[src/rtl/sd_enmux_n.sv]
// sd_enmux_n: width-narrowing srdy/drdy serializer; one c_data_i word leaves as `ratio` beats on p_data_o.
// Optional macro SD_ENMUX_N_ZERO_BUBBLE_EN accepts the next word on the final-beat transfer.
//
// state | meaning
// IDLE  | nothing held; c_drdy_o high, p_srdy_o low
// BUSY  | hold_q being emitted, beat index cnt_q presented on p_data_o
`default_nettype none

module sd_enmux_n #(
  parameter int width     = 8,
  parameter int ratio     = 2,
  parameter int msb_first = 0
) (
  input  logic                     clk_i,
  input  logic                     reset_i,
  input  logic                     c_srdy_i,
  output logic                     c_drdy_o,
  input  logic [width-1:0]         c_data_i,
  output logic                     p_srdy_o,
  input  logic                     p_drdy_i,
  output logic [width/ratio-1:0]   p_data_o,
  output logic                     p_last_o
);

  localparam int BW = width / ratio;
  localparam int CW = $clog2(ratio);
  localparam logic [CW-1:0] CNT_LAST = CW'(ratio - 1);

  typedef enum logic {IDLE, BUSY} state_t;

  state_t           state_q, state_d;
  logic [CW-1:0]    cnt_q, cnt_d;
  logic [width-1:0] hold_q, hold_d;
  logic [CW-1:0]    slice_idx;
  logic [BW-1:0]    slice [ratio];
  logic             busy;
  logic             last_beat;
  logic             beat_xfer;
  logic             word_acc;

  for (genvar g = 0; g < ratio; g++) begin : g_slice
    assign slice[g] = hold_q[g*BW +: BW];
  end

  always_comb begin
    busy      = (state_q == BUSY);
    last_beat = busy & (cnt_q == CNT_LAST);
    slice_idx = (msb_first != 0) ? (CNT_LAST - cnt_q) : cnt_q;
    p_srdy_o  = busy;
    p_last_o  = last_beat;
    p_data_o  = slice[slice_idx];
`ifdef SD_ENMUX_N_ZERO_BUBBLE_EN
    // Refill path: combinational through p_drdy_i by design.
    c_drdy_o  = ~busy | (last_beat & p_drdy_i);
`else
    c_drdy_o  = ~busy;
`endif
    beat_xfer = busy & p_drdy_i;
    word_acc  = c_srdy_i & c_drdy_o;
  end

  always_comb begin
    state_d = state_q;
    cnt_d   = cnt_q;
    hold_d  = hold_q;
    if (beat_xfer) begin
      if (last_beat) begin
        cnt_d   = '0;
        state_d = IDLE;
      end else begin
        cnt_d = cnt_q + 1'b1;
      end
    end
    // A word accepted alongside the final beat overrides the return to IDLE.
    if (word_acc) begin
      hold_d  = c_data_i;
      cnt_d   = '0;
      state_d = BUSY;
    end
  end

  always_ff @(posedge clk_i) begin
    if (reset_i) begin
      state_q <= IDLE;
      cnt_q   <= '0;
      hold_q  <= '0;
    end else begin
      state_q <= state_d;
      cnt_q   <= cnt_d;
      hold_q  <= hold_d;
    end
  end

endmodule

`default_nettype wire

[config.mk]
export PLATFORM = asap7
export DESIGN_NAME = sd_enmux_n
export DESIGN_NICKNAME = d
export VERILOG_FILES = /design/src/rtl/sd_enmux_n.sv
export SDC_FILE = /design/constraint.sdc
export NUM_CORES = 1
export LEC_CHECK = 0
export ABC_CLOCK_PERIOD_IN_PS = 390
export BUFFER_PORTS_ARGS = -buffer_cell BUFx2_ASAP7_75t_R
export CAP_MARGIN = 20
export CORE_AREA = 1 1 5.1 5.3
export CORNER = BC
export CTS_CLUSTER_SIZE = 28
export DETAILED_ROUTE_END_ITERATION = 7
export DIE_AREA = 0 0 6.1 6.3
export GPL_TIMING_DRIVEN = 1
export PLACE_DENSITY = 0.78
export SLEW_MARGIN = 30
export SYNTH_ARGS = -nofsm -noshare
export SYNTH_HDL_FRONTEND = slang
export SYNTH_SLANG_ARGS = --single-unit
[constraint.sdc]
# times in ps, capacitances in fF
create_clock -name clk_i -period 390 [get_ports clk_i]
set_input_delay 19.5 -clock clk_i [delete_from_list [all_inputs] [get_ports clk_i]]
set_output_delay 19.5 -clock clk_i [all_outputs]
set_load 1 [all_outputs]
[asap7_excerpts/config.mk]
# From asap7/config.mk (excerpt)
# A value set with ?= is a default, which the design's own settings replace.
export DONT_USE_CELLS          = *x1p*_ASAP7* *xp*_ASAP7*
export DONT_USE_CELLS          += SDF* ICG*
export MIN_ROUTING_LAYER       ?= M2
export MIN_CLK_ROUTING_LAYER   ?= M4
export MAX_ROUTING_LAYER       ?= M7
[asap7_excerpts/tech.lef]
# From asap7/lef/asap7_tech_1x_201209.lef (excerpt)
LAYER M2
  TYPE ROUTING ;
  DIRECTION HORIZONTAL ;
  WIDTH 0.018 ;
  PITCH 0.045 0.036 ;
END M2
LAYER M3
  TYPE ROUTING ;
  DIRECTION VERTICAL ;
  PITCH 0.036 ;
  WIDTH 0.018 ;
END M3
LAYER M4
  TYPE ROUTING ;
  DIRECTION HORIZONTAL ;
  PITCH 0.048 ;
  WIDTH 0.024 ;
END M4
LAYER M5
  TYPE ROUTING ;
  DIRECTION VERTICAL ;
  PITCH 0.048 ;
  WIDTH 0.024 ;
END M5
LAYER M6
  TYPE ROUTING ;
  DIRECTION HORIZONTAL ;
  PITCH 0.064 ;
  WIDTH 0.032 ;
END M6
LAYER M7
  TYPE ROUTING ;
  DIRECTION VERTICAL ;
  PITCH 0.064 ;
  WIDTH 0.032 ;
  TYPE ROUTING ;
  DIRECTION VERTICAL ;
END M7
# From asap7/lef/asap7sc7p5t_28_R_1x_220121a.lef (excerpt)
SITE asap7sc7p5t
  CLASS CORE ;
  SIZE 0.054 BY 0.270 ;
END asap7sc7p5t
[asap7_excerpts/setRC.tcl]
# From asap7/setRC.tcl (excerpt)
# Resistance in kohm and capacitance in fF, per um of wire. Final timing uses extracted values instead.
set_layer_rc -layer M2 -resistance 4.62311E-02 -capacitance 1.84542E-01
set_layer_rc -layer M3 -resistance 3.63251E-02 -capacitance 1.53955E-01
set_layer_rc -layer M4 -resistance 2.03083E-02 -capacitance 1.89434E-01
set_layer_rc -layer M5 -resistance 1.93005E-02 -capacitance 1.71593E-01
set_layer_rc -layer M6 -resistance 1.18619E-02 -capacitance 1.76146E-01
set_layer_rc -layer M7 -resistance 1.25311E-02 -capacitance 1.47030E-01
set_wire_rc -signal -resistance 3.23151E-02 -capacitance 1.73323E-01
set_wire_rc -clock -resistance 5.13971E-02 -capacitance 1.44549E-01
[asap7_excerpts/cells.lib]
/* Excerpt of the cell library that the flow read, with its values unchanged. It holds, for a
   selection of cell families, the type with the most total area after synthesis of run 1. Some
   cells of the worst setup path after layout of run 1 are included. Some of that path's arcs have
   their delay table, with only the index points near the path's slews and loads. All files have the
   units and conditions of the first. Other cells, attributes and tables are omitted. */
/* asap7/lib/NLDM/asap7sc7p5t_AO_RVT_FF_nldm_211120.lib.gz */
library (asap7sc7p5t_AO_RVT_FF_nldm_211120) {
  delay_model : table_lookup;
  capacitive_load_unit (1,ff);
  leakage_power_unit : "1pW";
  time_unit : "1ps";
  voltage_unit : "1V";
  nom_temperature : 0;
  nom_voltage : 0.77;
  operating_conditions (PVT_0P77V_0C) {
    process : 1;
    temperature : 0;
    voltage : 0.77;
  }
  lu_table_template (delay_template_7x7_x1) {
    variable_1 : input_net_transition;
    variable_2 : total_output_net_capacitance;
  }
  cell (AOI21x1_ASAP7_75t_R) {
    area : 0.11664;
    leakage_power () {
      value : 80.7926;
    }
    pin (Y) {
      direction : output;
      function : "(!A1 * !B) + (!A2 * !B)";
      max_capacitance : 23.04;
      timing () {
        related_pin : "A2";
        timing_sense : negative_unate;
        timing_type : combinational;
        cell_rise (delay_template_7x7_x1) {
          index_1 ("10, 20, 40, 80");
          index_2 ("0.36, 0.72");
          values ( \
            "7.76555, 8.77546", \
            "9.39493, 10.5845", \
            "11.7534, 13.1869", \
            "15.2158, 17.0023" \
          );
        }
      }
    }
    pin (A1) {
      direction : input;
      capacitance : 1.23979;
      rise_capacitance : 1.22328;
      fall_capacitance : 1.23979;
    }
    pin (A2) {
      direction : input;
      capacitance : 1.08977;
      rise_capacitance : 1.08884;
      fall_capacitance : 1.08977;
    }
    pin (B) {
      direction : input;
      capacitance : 1.24162;
      rise_capacitance : 1.24162;
      fall_capacitance : 1.23913;
    }
  }
}
/* asap7/lib/NLDM/asap7sc7p5t_INVBUF_RVT_FF_nldm_220122.lib.gz */
library (asap7sc7p5t_INVBUF_RVT_FF_nldm_211120) {
  lu_table_template (delay_template_7x7_x1) {
    variable_1 : input_net_transition;
    variable_2 : total_output_net_capacitance;
  }
  cell (BUFx2_ASAP7_75t_R) {
    area : 0.0729;
    pin (Y) {
      direction : output;
      function : "A";
      max_capacitance : 92.16;
      timing () {
        related_pin : "A";
        timing_sense : positive_unate;
        timing_type : combinational;
        cell_rise (delay_template_7x7_x1) {
          index_1 ("10, 20, 40");
          index_2 ("1.44, 2.88, 5.76");
          values ( \
            "14.375, 16.6819, 20.7855", \
            "17.1077, 19.4002, 23.4934", \
            "20.8177, 23.184, 27.2907" \
          );
        }
      }
    }
    pin (A) {
      direction : input;
      capacitance : 0.577042;
      rise_capacitance : 0.577042;
      fall_capacitance : 0.576706;
    }
  }
  cell (INVx1_ASAP7_75t_R) {
    area : 0.04374;
    pin (Y) {
      direction : output;
      function : "!A";
      max_capacitance : 46.08;
      timing () {
        related_pin : "A";
        timing_sense : negative_unate;
        timing_type : combinational;
        cell_fall (delay_template_7x7_x1) {
          index_1 ("40, 80, 160");
          index_2 ("2.88, 5.76, 11.52");
          values ( \
            "18.6943, 27.2499, 40.9069", \
            "24.021, 35.6269, 53.035", \
            "30.6629, 45.8437, 69.4384" \
          );
        }
      }
    }
    pin (A) {
      direction : input;
      capacitance : 0.683716;
      rise_capacitance : 0.683678;
      fall_capacitance : 0.683716;
    }
  }
}
/* asap7/lib/NLDM/asap7sc7p5t_OA_RVT_FF_nldm_211120.lib.gz */
library (asap7sc7p5t_OA_RVT_FF_nldm_211120) {
  cell (OA211x2_ASAP7_75t_R) {
    area : 0.11664;
    leakage_power () {
      value : 109.87;
    }
    pin (Y) {
      direction : output;
      function : "(A1 * B * C) + (A2 * B * C)";
      max_capacitance : 92.16;
    }
    pin (A1) {
      direction : input;
      capacitance : 0.541166;
      rise_capacitance : 0.536639;
      fall_capacitance : 0.541166;
    }
    pin (A2) {
      direction : input;
      capacitance : 0.570419;
      rise_capacitance : 0.570067;
      fall_capacitance : 0.570419;
    }
    pin (B) {
      direction : input;
      capacitance : 0.437017;
      rise_capacitance : 0.437017;
      fall_capacitance : 0.430291;
    }
    pin (C) {
      direction : input;
      capacitance : 0.447261;
      rise_capacitance : 0.447261;
      fall_capacitance : 0.439142;
    }
  }
}
/* asap7/lib/NLDM/asap7sc7p5t_SIMPLE_RVT_FF_nldm_211120.lib.gz */
library (asap7sc7p5t_SIMPLE_RVT_FF_nldm_250407) {
  cell (AND2x2_ASAP7_75t_R) {
    area : 0.08748;
    cell_leakage_power : 91.3895;
    leakage_power () {
      value : 91.3895;
    }
    pin (Y) {
      direction : output;
      function : "(A * B)";
      max_capacitance : 92.16;
    }
    pin (A) {
      direction : input;
      capacitance : 0.565527;
      rise_capacitance : 0.565527;
      fall_capacitance : 0.554236;
    }
    pin (B) {
      direction : input;
      capacitance : 0.577011;
      rise_capacitance : 0.576139;
      fall_capacitance : 0.577011;
    }
  }
  cell (NAND2x1_ASAP7_75t_R) {
    area : 0.08748;
    cell_leakage_power : 73.0228;
    leakage_power () {
      value : 73.0228;
    }
    pin (Y) {
      direction : output;
      function : "(!A) + (!B)";
      max_capacitance : 46.08;
    }
    pin (A) {
      direction : input;
      capacitance : 1.07898;
      rise_capacitance : 1.07898;
      fall_capacitance : 1.04531;
    }
    pin (B) {
      direction : input;
      capacitance : 1.08055;
      rise_capacitance : 1.07894;
      fall_capacitance : 1.08055;
    }
  }
}
/* asap7/lib/NLDM/asap7sc7p5t_SEQ_RVT_FF_nldm_220123.lib */
library (asap7sc7p5t_SEQ_RVT_FF_nldm_220123) {
  lu_table_template (delay_template_7x7) {
    variable_1 : input_net_transition;
    variable_2 : total_output_net_capacitance;
  }
  cell (DFFHQNx1_ASAP7_75t_R) {
    area : 0.2916;
    leakage_power () {
      value : 150.698;
    }
    pin (QN) {
      direction : output;
      function : "IQN";
      max_capacitance : 46.08;
      timing () {
        related_pin : "CLK";
        timing_sense : non_unate;
        timing_type : rising_edge;
        cell_rise (delay_template_7x7) {
          index_1 ("10, 20");
          index_2 ("5.76, 11.52, 23.04");
          values ( \
            "53.2093, 69.1807, 99.5755", \
            "55.7888, 71.7458, 102.15" \
          );
        }
      }
    }
    pin (CLK) {
      direction : input;
      capacitance : 0.52201;
      rise_capacitance : 0.517449;
      fall_capacitance : 0.52201;
    }
    pin (D) {
      direction : input;
      capacitance : 0.62135;
      rise_capacitance : 0.62135;
      fall_capacitance : 0.619256;
    }
    ff (IQN,IQNN) {
      clocked_on : "CLK";
      next_state : "!D";
    }
  }
}
======== Use of the excerpt's cells after synthesis of run 1 ========
cells by type
  cell             number  area (um^2)
  DFFHQNx1         10      2.916
  OA211x2          8       0.933
  NAND2x1          9       0.787
  AOI21x1          6       0.700
  AND2x2           4       0.350
  INVx1            3       0.131
  BUFx2            1       0.073
  other types (6)  6       0.714
  all cells        47      6.605

======== Slew, load and delay along the final worst setup path of run 1 ========
Extracted parasitics: loads include the wires, and delays are computed at the effective capacitance, not at the whole load.
launch
  kind .................................... register -> output
  launch clock arrival .................... 28.1 ps
arcs
  cell      arc        transitions   wire delay to the input (ps)  input transition (ps)  fanout  load capacitance (fF)  cell delay (ps)  arrival at the output (ps)
  DFFHQNx1  CLK -> QN  rise -> rise  0.0                           12.6                   8       6.70                   56.2             84.3
  INVx1     A -> Y     rise -> fall  0.7                           48.8                   5       5.67                   28.5             113.5
  AOI21x1   A2 -> Y    fall -> rise  0.5                           38.2                   1       0.67                   12.7             126.7
  BUFx2     A -> Y     rise -> rise  0.1                           14.3                   1       1.19                   15.1             141.9
at the end point
  data arrival time ....................... 142.0 ps
  data required time ...................... 370.5 ps
  slack ................................... 228.5 ps

==> run_results.csv, run 1 <==
group,metric,value,unit
status,status,"finished, final reports clean",
sta,hold_violations,0,
synth,yosysWarnings,1,
synth,syn_inst,47,
clock_tree,postCtsSetupBuffers,0,
finish,area_growth,34.2,%
sta,finalSetupTns,0,ps
detailed_routing,vias,465,
synth,syn_nets,59,
floorplan,die-area,38.4,um2
floorplan,dieWidth,6.10,um
synth,yosysUniqueCellTypes,13,
worst_setup_path,r2r-start,"p_srdy_o",
clock_tree,cts_made_buffers,3,
synth,seq_area_frac_synth,44.2,%
placed_design,io_buffer_count,18,
clock_tree,root_buffer,"BUFx2",
grt,grt_pass1_wl,206,um
grt,grt_pass1_vias,507,
worst_hold_path,hold_path_startpoint,"reset_i",
clock_tree,clk_latency,28,ps
pwr,ir_drop,1960,uV
worst_hold_path,hp-class,"in2reg",
detailed_routing,drc,0,
detailed_routing,route.m4.wl,16,um
placed_design,globalplace.congestion,0.475,
sta,drv_slew,0,
synth,syn_avg_cell_area,0.141,um2
worst_setup_path,worstPathArrival,142,ps
worst_setup_path,slowest_delay,56,ps
finish,final_common_cell,"BUFx2",
synth,syn_area,6.61,um2
finish,nets,81,
sta,fmax,6190,MHz
floorplan,core,16.4,um2
grt,grt_overflow,0,
placed_design,place_hpwl,90.6,um
placed_design,place_ws,256,ps
finish,diodes,0,
floorplan,rows,15,
worst_setup_path,cp-end-kind,"output port",
pwr,finalPower,0.0000894,W
detailed_routing,initialDrtViolationCount,6,
worst_setup_path,cp-start-kind,"register",
floorplan,io_pins,19,
worst_setup_path,worst-path-max-fanout,8,
worst_setup_path,crit_buf_inv,2,
clock_tree,cts.path.max_buffers,2,
worst_setup_path,critPathKind,"reg2out",
synth,yosys.area.top_type_share,44.2,%
synth,ys_ff_latch,10,
sta,skew,1.39,ps
detailed_routing,drt_pass1_iterations,3,
pwr,leakage,4.92,nW
sta,finalSetupViolCount,0,
detailed_routing,routed_wl,115,um
sta,period_share,41.4,%
clock_tree,ctsResizeCount,0,
flow_run,cap_violations,0,
pwr,powerDensity,10100,nW/um2
detailed_routing,routedWlPerCell,1.19,um
clock_tree,cts_tree,"done",
worst_setup_path,cp_slowest_cell,"DFFHQNx1",
worst_setup_path,crit_path_cell_trace,"INVx1, AOI21x1, BUFx2",
synth,synth_area_leaders,"DFFHQNx1, OA211x2, NAND2x1",
grt,track_usage,4.33,%
finish,final_cell_mix,"BUFx2, DFFHQNx1, NAND2x1",
detailed_routing,top_layer,"M5",
sta,tightest_slew,58.7,ps
clock_tree,cts.sinks,10,
clock_tree,cts_hold_buf,1,
worst_setup_path,cp_top_family,"flip-flops",
detailed_routing,wl_m3,50,um
sta,period_needed,162,ps
worst_setup_path,r2r_setup_slack,261,ps
synth,yosysTopAreaCell,"DFFHQNx1",
worst_setup_path,required,371,ps
grt,grt_max_degree,18,
clock_tree,cts_max_level,1,
worst_setup_path,worstSetupStartpoint,"cnt_q",
sta,grt_setup_unrepaired,"false",
detailed_routing,wl_m2,42,um
clock_tree,cts.clk_slew.worst_paths,13,ps
floorplan,start_util,40.3,%
detailed_routing,ant_nets,0,
finish,drive_above_1_share,53.7,%
sta,slew_headroom,81.7,%
sta,finalWorstSetupSlack,228,ps
detailed_routing,viasPerCell,4.79,
floorplan,fp.dieH,6.30,um
## final cells by class
| type | count | area (um2) |
|---|---|---|
| fillers | 100 | 7.54 |
| multi-input cells | 32 | 3.34 |
| flip-flops and latches | 10 | 2.92 |
| repair buffers | 19 | 1.39 |
| well taps | 30 | 0.875 |
| clock buffers | 3 | 0.219 |
| inverters | 3 | 0.131 |
## metal layers
metal | vias up | global-route usage [%]
M7 | - | 0
M6 | 0 | 0
M5 | 0 | 2.29
M4 | 11 | 3.33
M3 | 24 | 7.81
M2 | 230 | 8.11
M1 | 200 | -
## Yosys cell counts
cell      instances
AO21x1            1
BUFx2             1
OR3x1             1
AOI21x1           6
NAND2x2           1
OA211x2           8
NOR2x1            1
INVx1             3
DFFHQNx1         10
XNOR2x2           1
NAND2x1           9
AND2x2            4
BUFx6f            1
## state kept, by name, indices dropped and copies added, names as in the netlist
register and flops:
cnt_q 1, hold_q 8, p_srdy_o 1
## through the flow
| step | hold slack, ps | instance area (um2) | instances | util [%] |
|---|---|---|---|---|
| global route | 8.89 | 8.86 | 97 | 54.0 |
| detailed placement | 29.6 | 8.57 | 93 | 52.3 |
| CTS | 9.43 | 8.86 | 97 | 54.0 |
| finish | 9.52 | 8.86 | 97 | 54.0 |
| floorplan | 14.2 | 6.60 | 47 | - |
| global placement | 29.7 | 8.57 | 93 | 52.3 |
## worst register-to-register path, stage delays in order (launching register included)
cell	delay, ps
DFFHQNx1	51
NAND2x2	38
NAND2x1	11
OA211x2	27
## kinds of logic after synthesis
kind of cell | share of synthesized area [%]
buffers and inverters | 5.30
AO/OA/AOI/OAI | 26.0
AND/OR/NAND/NOR | 22.1
XOR/XNOR | 2.43
flip-flops | 44.2
## final timing paths
check | end | cells after the start
max | p_data_o[2] | 3
min | p_srdy_o | 3
max reg2reg | hold_q[7] | 3
min reg2reg | hold_q[1] | 2
## power by group
| part | total [W] | switching, W | leakage (nW) | internal, W |
|---|---|---|---|---|
| clock network | 0.0000226 | 0.0000122 | 0.130 | 0.0000104 |
| logic | 0.0000207 | 0.00000885 | 3.18 | 0.0000119 |
| registers | 0.0000461 | 0.00000332 | 1.61 | 0.0000428 |
| total | 0.0000894 | 0.0000244 | 4.92 | 0.0000650 |
(Power assumes the default switching activity.)
==> inputs of run 2 (changes only) <==
--- a/config.mk
+++ b/config.mk
@@ -5,7 +5,7 @@
 export SDC_FILE = /design/constraint.sdc
 export NUM_CORES = 1
 export LEC_CHECK = 0
-export ABC_CLOCK_PERIOD_IN_PS = 390
+export ABC_CLOCK_PERIOD_IN_PS = 140
 export BUFFER_PORTS_ARGS = -buffer_cell BUFx2_ASAP7_75t_R
 export CAP_MARGIN = 20
 export CORE_AREA = 1 1 5.1 5.3
@@ -14,7 +14,7 @@
 export DETAILED_ROUTE_END_ITERATION = 7
 export DIE_AREA = 0 0 6.1 6.3
 export GPL_TIMING_DRIVEN = 1
-export PLACE_DENSITY = 0.78
+export PLACE_DENSITY = 0.8
 export SLEW_MARGIN = 30
 export SYNTH_ARGS = -nofsm -noshare
 export SYNTH_HDL_FRONTEND = slang
==> constraint.sdc (replaced) <==
# times in ps, capacitances in fF
create_clock -name clk_i -period 140 [get_ports clk_i]
set_input_delay 7 -clock clk_i [delete_from_list [all_inputs] [get_ports clk_i]]
set_output_delay 7 -clock clk_i [all_outputs]
set_load 1 [all_outputs]
==> run 2 against run 1 <==
Against the previous run:
- clock power rose to 3.8 times the previous value
- final area is 15% higher
- non-clock buffer count rose by 15
- global-route usage up 0.53 points
- worst hold slack got worse by 2.4 ps
- count of clock-buffer cells in the layout is 1 higher
- critical endpoint unchanged
- largest cell class unchanged
- largest power group unchanged
- highest routed layer unchanged
==> run_results.csv, run 2 (synthesis gave the netlist of run 1 again) <==
group,metric,value,unit
floorplan,rows,15,
finish,fin_cells,113,
worst_hold_path,hold_path_startpoint,"c_srdy_i",
finish,area_growth,55.0,%
floorplan,dieWidth,6.10,um
grt,grt_max_degree,18,
worst_hold_path,worstHoldPathCells,3,
clock_tree,cts_tree,"done",
worst_setup_path,reg2reg_to,"cnt_q",
clock_tree,cts.path.max_buffers,2,
clock_tree,cts.clk_slew.worst_paths,16,ps
sta,grt_setup_unrepaired,"true",
floorplan,fp.dieH,6.30,um
detailed_routing,vias,549,
finish,registers.top_by_ff_count,"hold_q",
detailed_routing,route.m4.wl,11,um
placed_design,io_buffer_count,18,
flow_run,cap_violations,0,
worst_setup_path,r2r_cells,6,
status,status,"finished, final reports clean",
floorplan,io_pins,19,
worst_setup_path,critPathKind,"reg2out",
grt,grt_pass1_wl,230,um
detailed_routing,drc,0,
detailed_routing,drt_pass1_iterations,2,
worst_hold_path,hp-class,"in2reg",
sta,fmax,7230,MHz
floorplan,core,16.4,um2
detailed_routing,wl_m2,46,um
pwr,powerDensity,27900,nW/um2
detailed_routing,routed_wl,128,um
sta,period_share,98.7,%
sta,drv_slew,0,
sta,finalSetupTns,0,ps
worst_setup_path,cp-start-kind,"register",
finish,largest_reg_flops,8,
finish,diodes,0,
worst_setup_path,worstPathArrival,131,ps
clock_tree,cts_made_buffers,3,
placed_design,globalplace.congestion,0.457,
placed_design,place_hpwl,89.6,um
grt,grt_pass1_vias,550,
grt,grt_overflow,0,
clock_tree,root_buffer,"BUFx2",
worst_setup_path,required,133,ps
worst_setup_path,cp-end-kind,"output port",
pwr,leakage,6.17,nW
clock_tree,clk_latency,29,ps
floorplan,die-area,38.4,um2
clock_tree,cts_max_level,1,
clock_tree,cts.sinks,10,
sta,slew_headroom,82.3,%
detailed_routing,viasPerCell,4.86,
placed_design,placed_cells,95,
worst_setup_path,r2r_setup_slack,9,ps
pwr,ir_drop,6260,uV
worst_setup_path,worst-path-max-fanout,5,
sta,hold_violations,0,
pwr,finalPower,0.000286,W
sta,skew,1.63,ps
sta,tightest_slew,56.7,ps
finish,final_cell_mix,"BUFx2, DFFHQNx1, NAND2x1",
detailed_routing,routedWlPerCell,1.13,um
worst_setup_path,worstSetupStartpoint,"cnt_q",
finish,nets,96,
finish,final_common_cell,"BUFx2",
finish,drive_above_1_share,62.7,%
detailed_routing,initialDrtViolationCount,8,
worst_hold_path,worstHoldEndpoint,"p_srdy_o",
detailed_routing,wl_m3,62,um
detailed_routing,ant_nets,0,
worst_setup_path,r2r-start,"cnt_q",
floorplan,start_util,40.3,%
sta,finalSetupViolCount,0,
grt,track_usage,4.86,%
sta,period_needed,138,ps
==> run 2: critical path, stage by stage (launching register included) <==
cell and delay, ps:
DFFHQNx1 43, BUFx3 20, AND2x2 16, AOI21x1 8, BUFx3 14
==> run 2: area by class of cell <==
cell class | count | area, um2
well taps | 30 | 0.875
clock buffers | 4 | 0.335
flip-flops and latches | 10 | 2.92
fillers | 98 | 6.17
repair buffers | 34 | 2.58
multi-input cells | 32 | 3.40
inverters | 3 | 0.131
==> run 2: stage by stage <==
stage / worst slack, ps / hold WS, ps / instance area [um2] / utilization (%)
6_report: 1.78 / 7.16 / 10.2 / 62.4
5_1_grt: -2.91 / 6.69 / 10.2 / 62.4
4_1_cts: 0.436 / 7.09 / 10.0 / 61.2
3_5_place_dp: 19.5 / 17.2 / 8.75 / 53.3
3_3_place_gp: 21.1 / 17.1 / 8.75 / 53.3
2_1_floorplan: 2.82 / 1.73 / 6.60 / -
==> run 2: repair_timing <==
item,in CTS,in global routing
endpoints found under the hold margin,10,0
hold buffers,12,0
setup buffers,1,1
resized for setup,0,4
setup endpoints to repair,3,3
==> run 2: worst max path at each step <==
stage                        to  slack, ps  cells after the start
floorplan             hold_q[7]          3                      4
global route        p_data_o[2]         -3                      4
global placement      hold_q[2]         21                      3
finish              p_data_o[2]          2                      4
detailed placement    hold_q[0]         20                      3
CTS                 p_data_o[0]        0.4                      4
==> run 2: per-layer routing <==
layer	GRT usage (%)	vias to the layer above	share of wire, %
M1	-	231	-
M2	8.48	284	36
M3	9.36	22	48
M4	2.75	12	8.6
M5	3.37	0	6.3
M6	0	0	0
M7	0	-	0
==> run 2: where the power goes <==
group / internal [W] / switching, W / total, W
Clock: 0.0000459 / 0.0000402 / 0.0000860
Sequential: 0.000119 / 0.00000786 / 0.000127
Combinational: 0.0000438 / 0.0000289 / 0.0000727
Total: 0.000209 / 0.0000769 / 0.000286
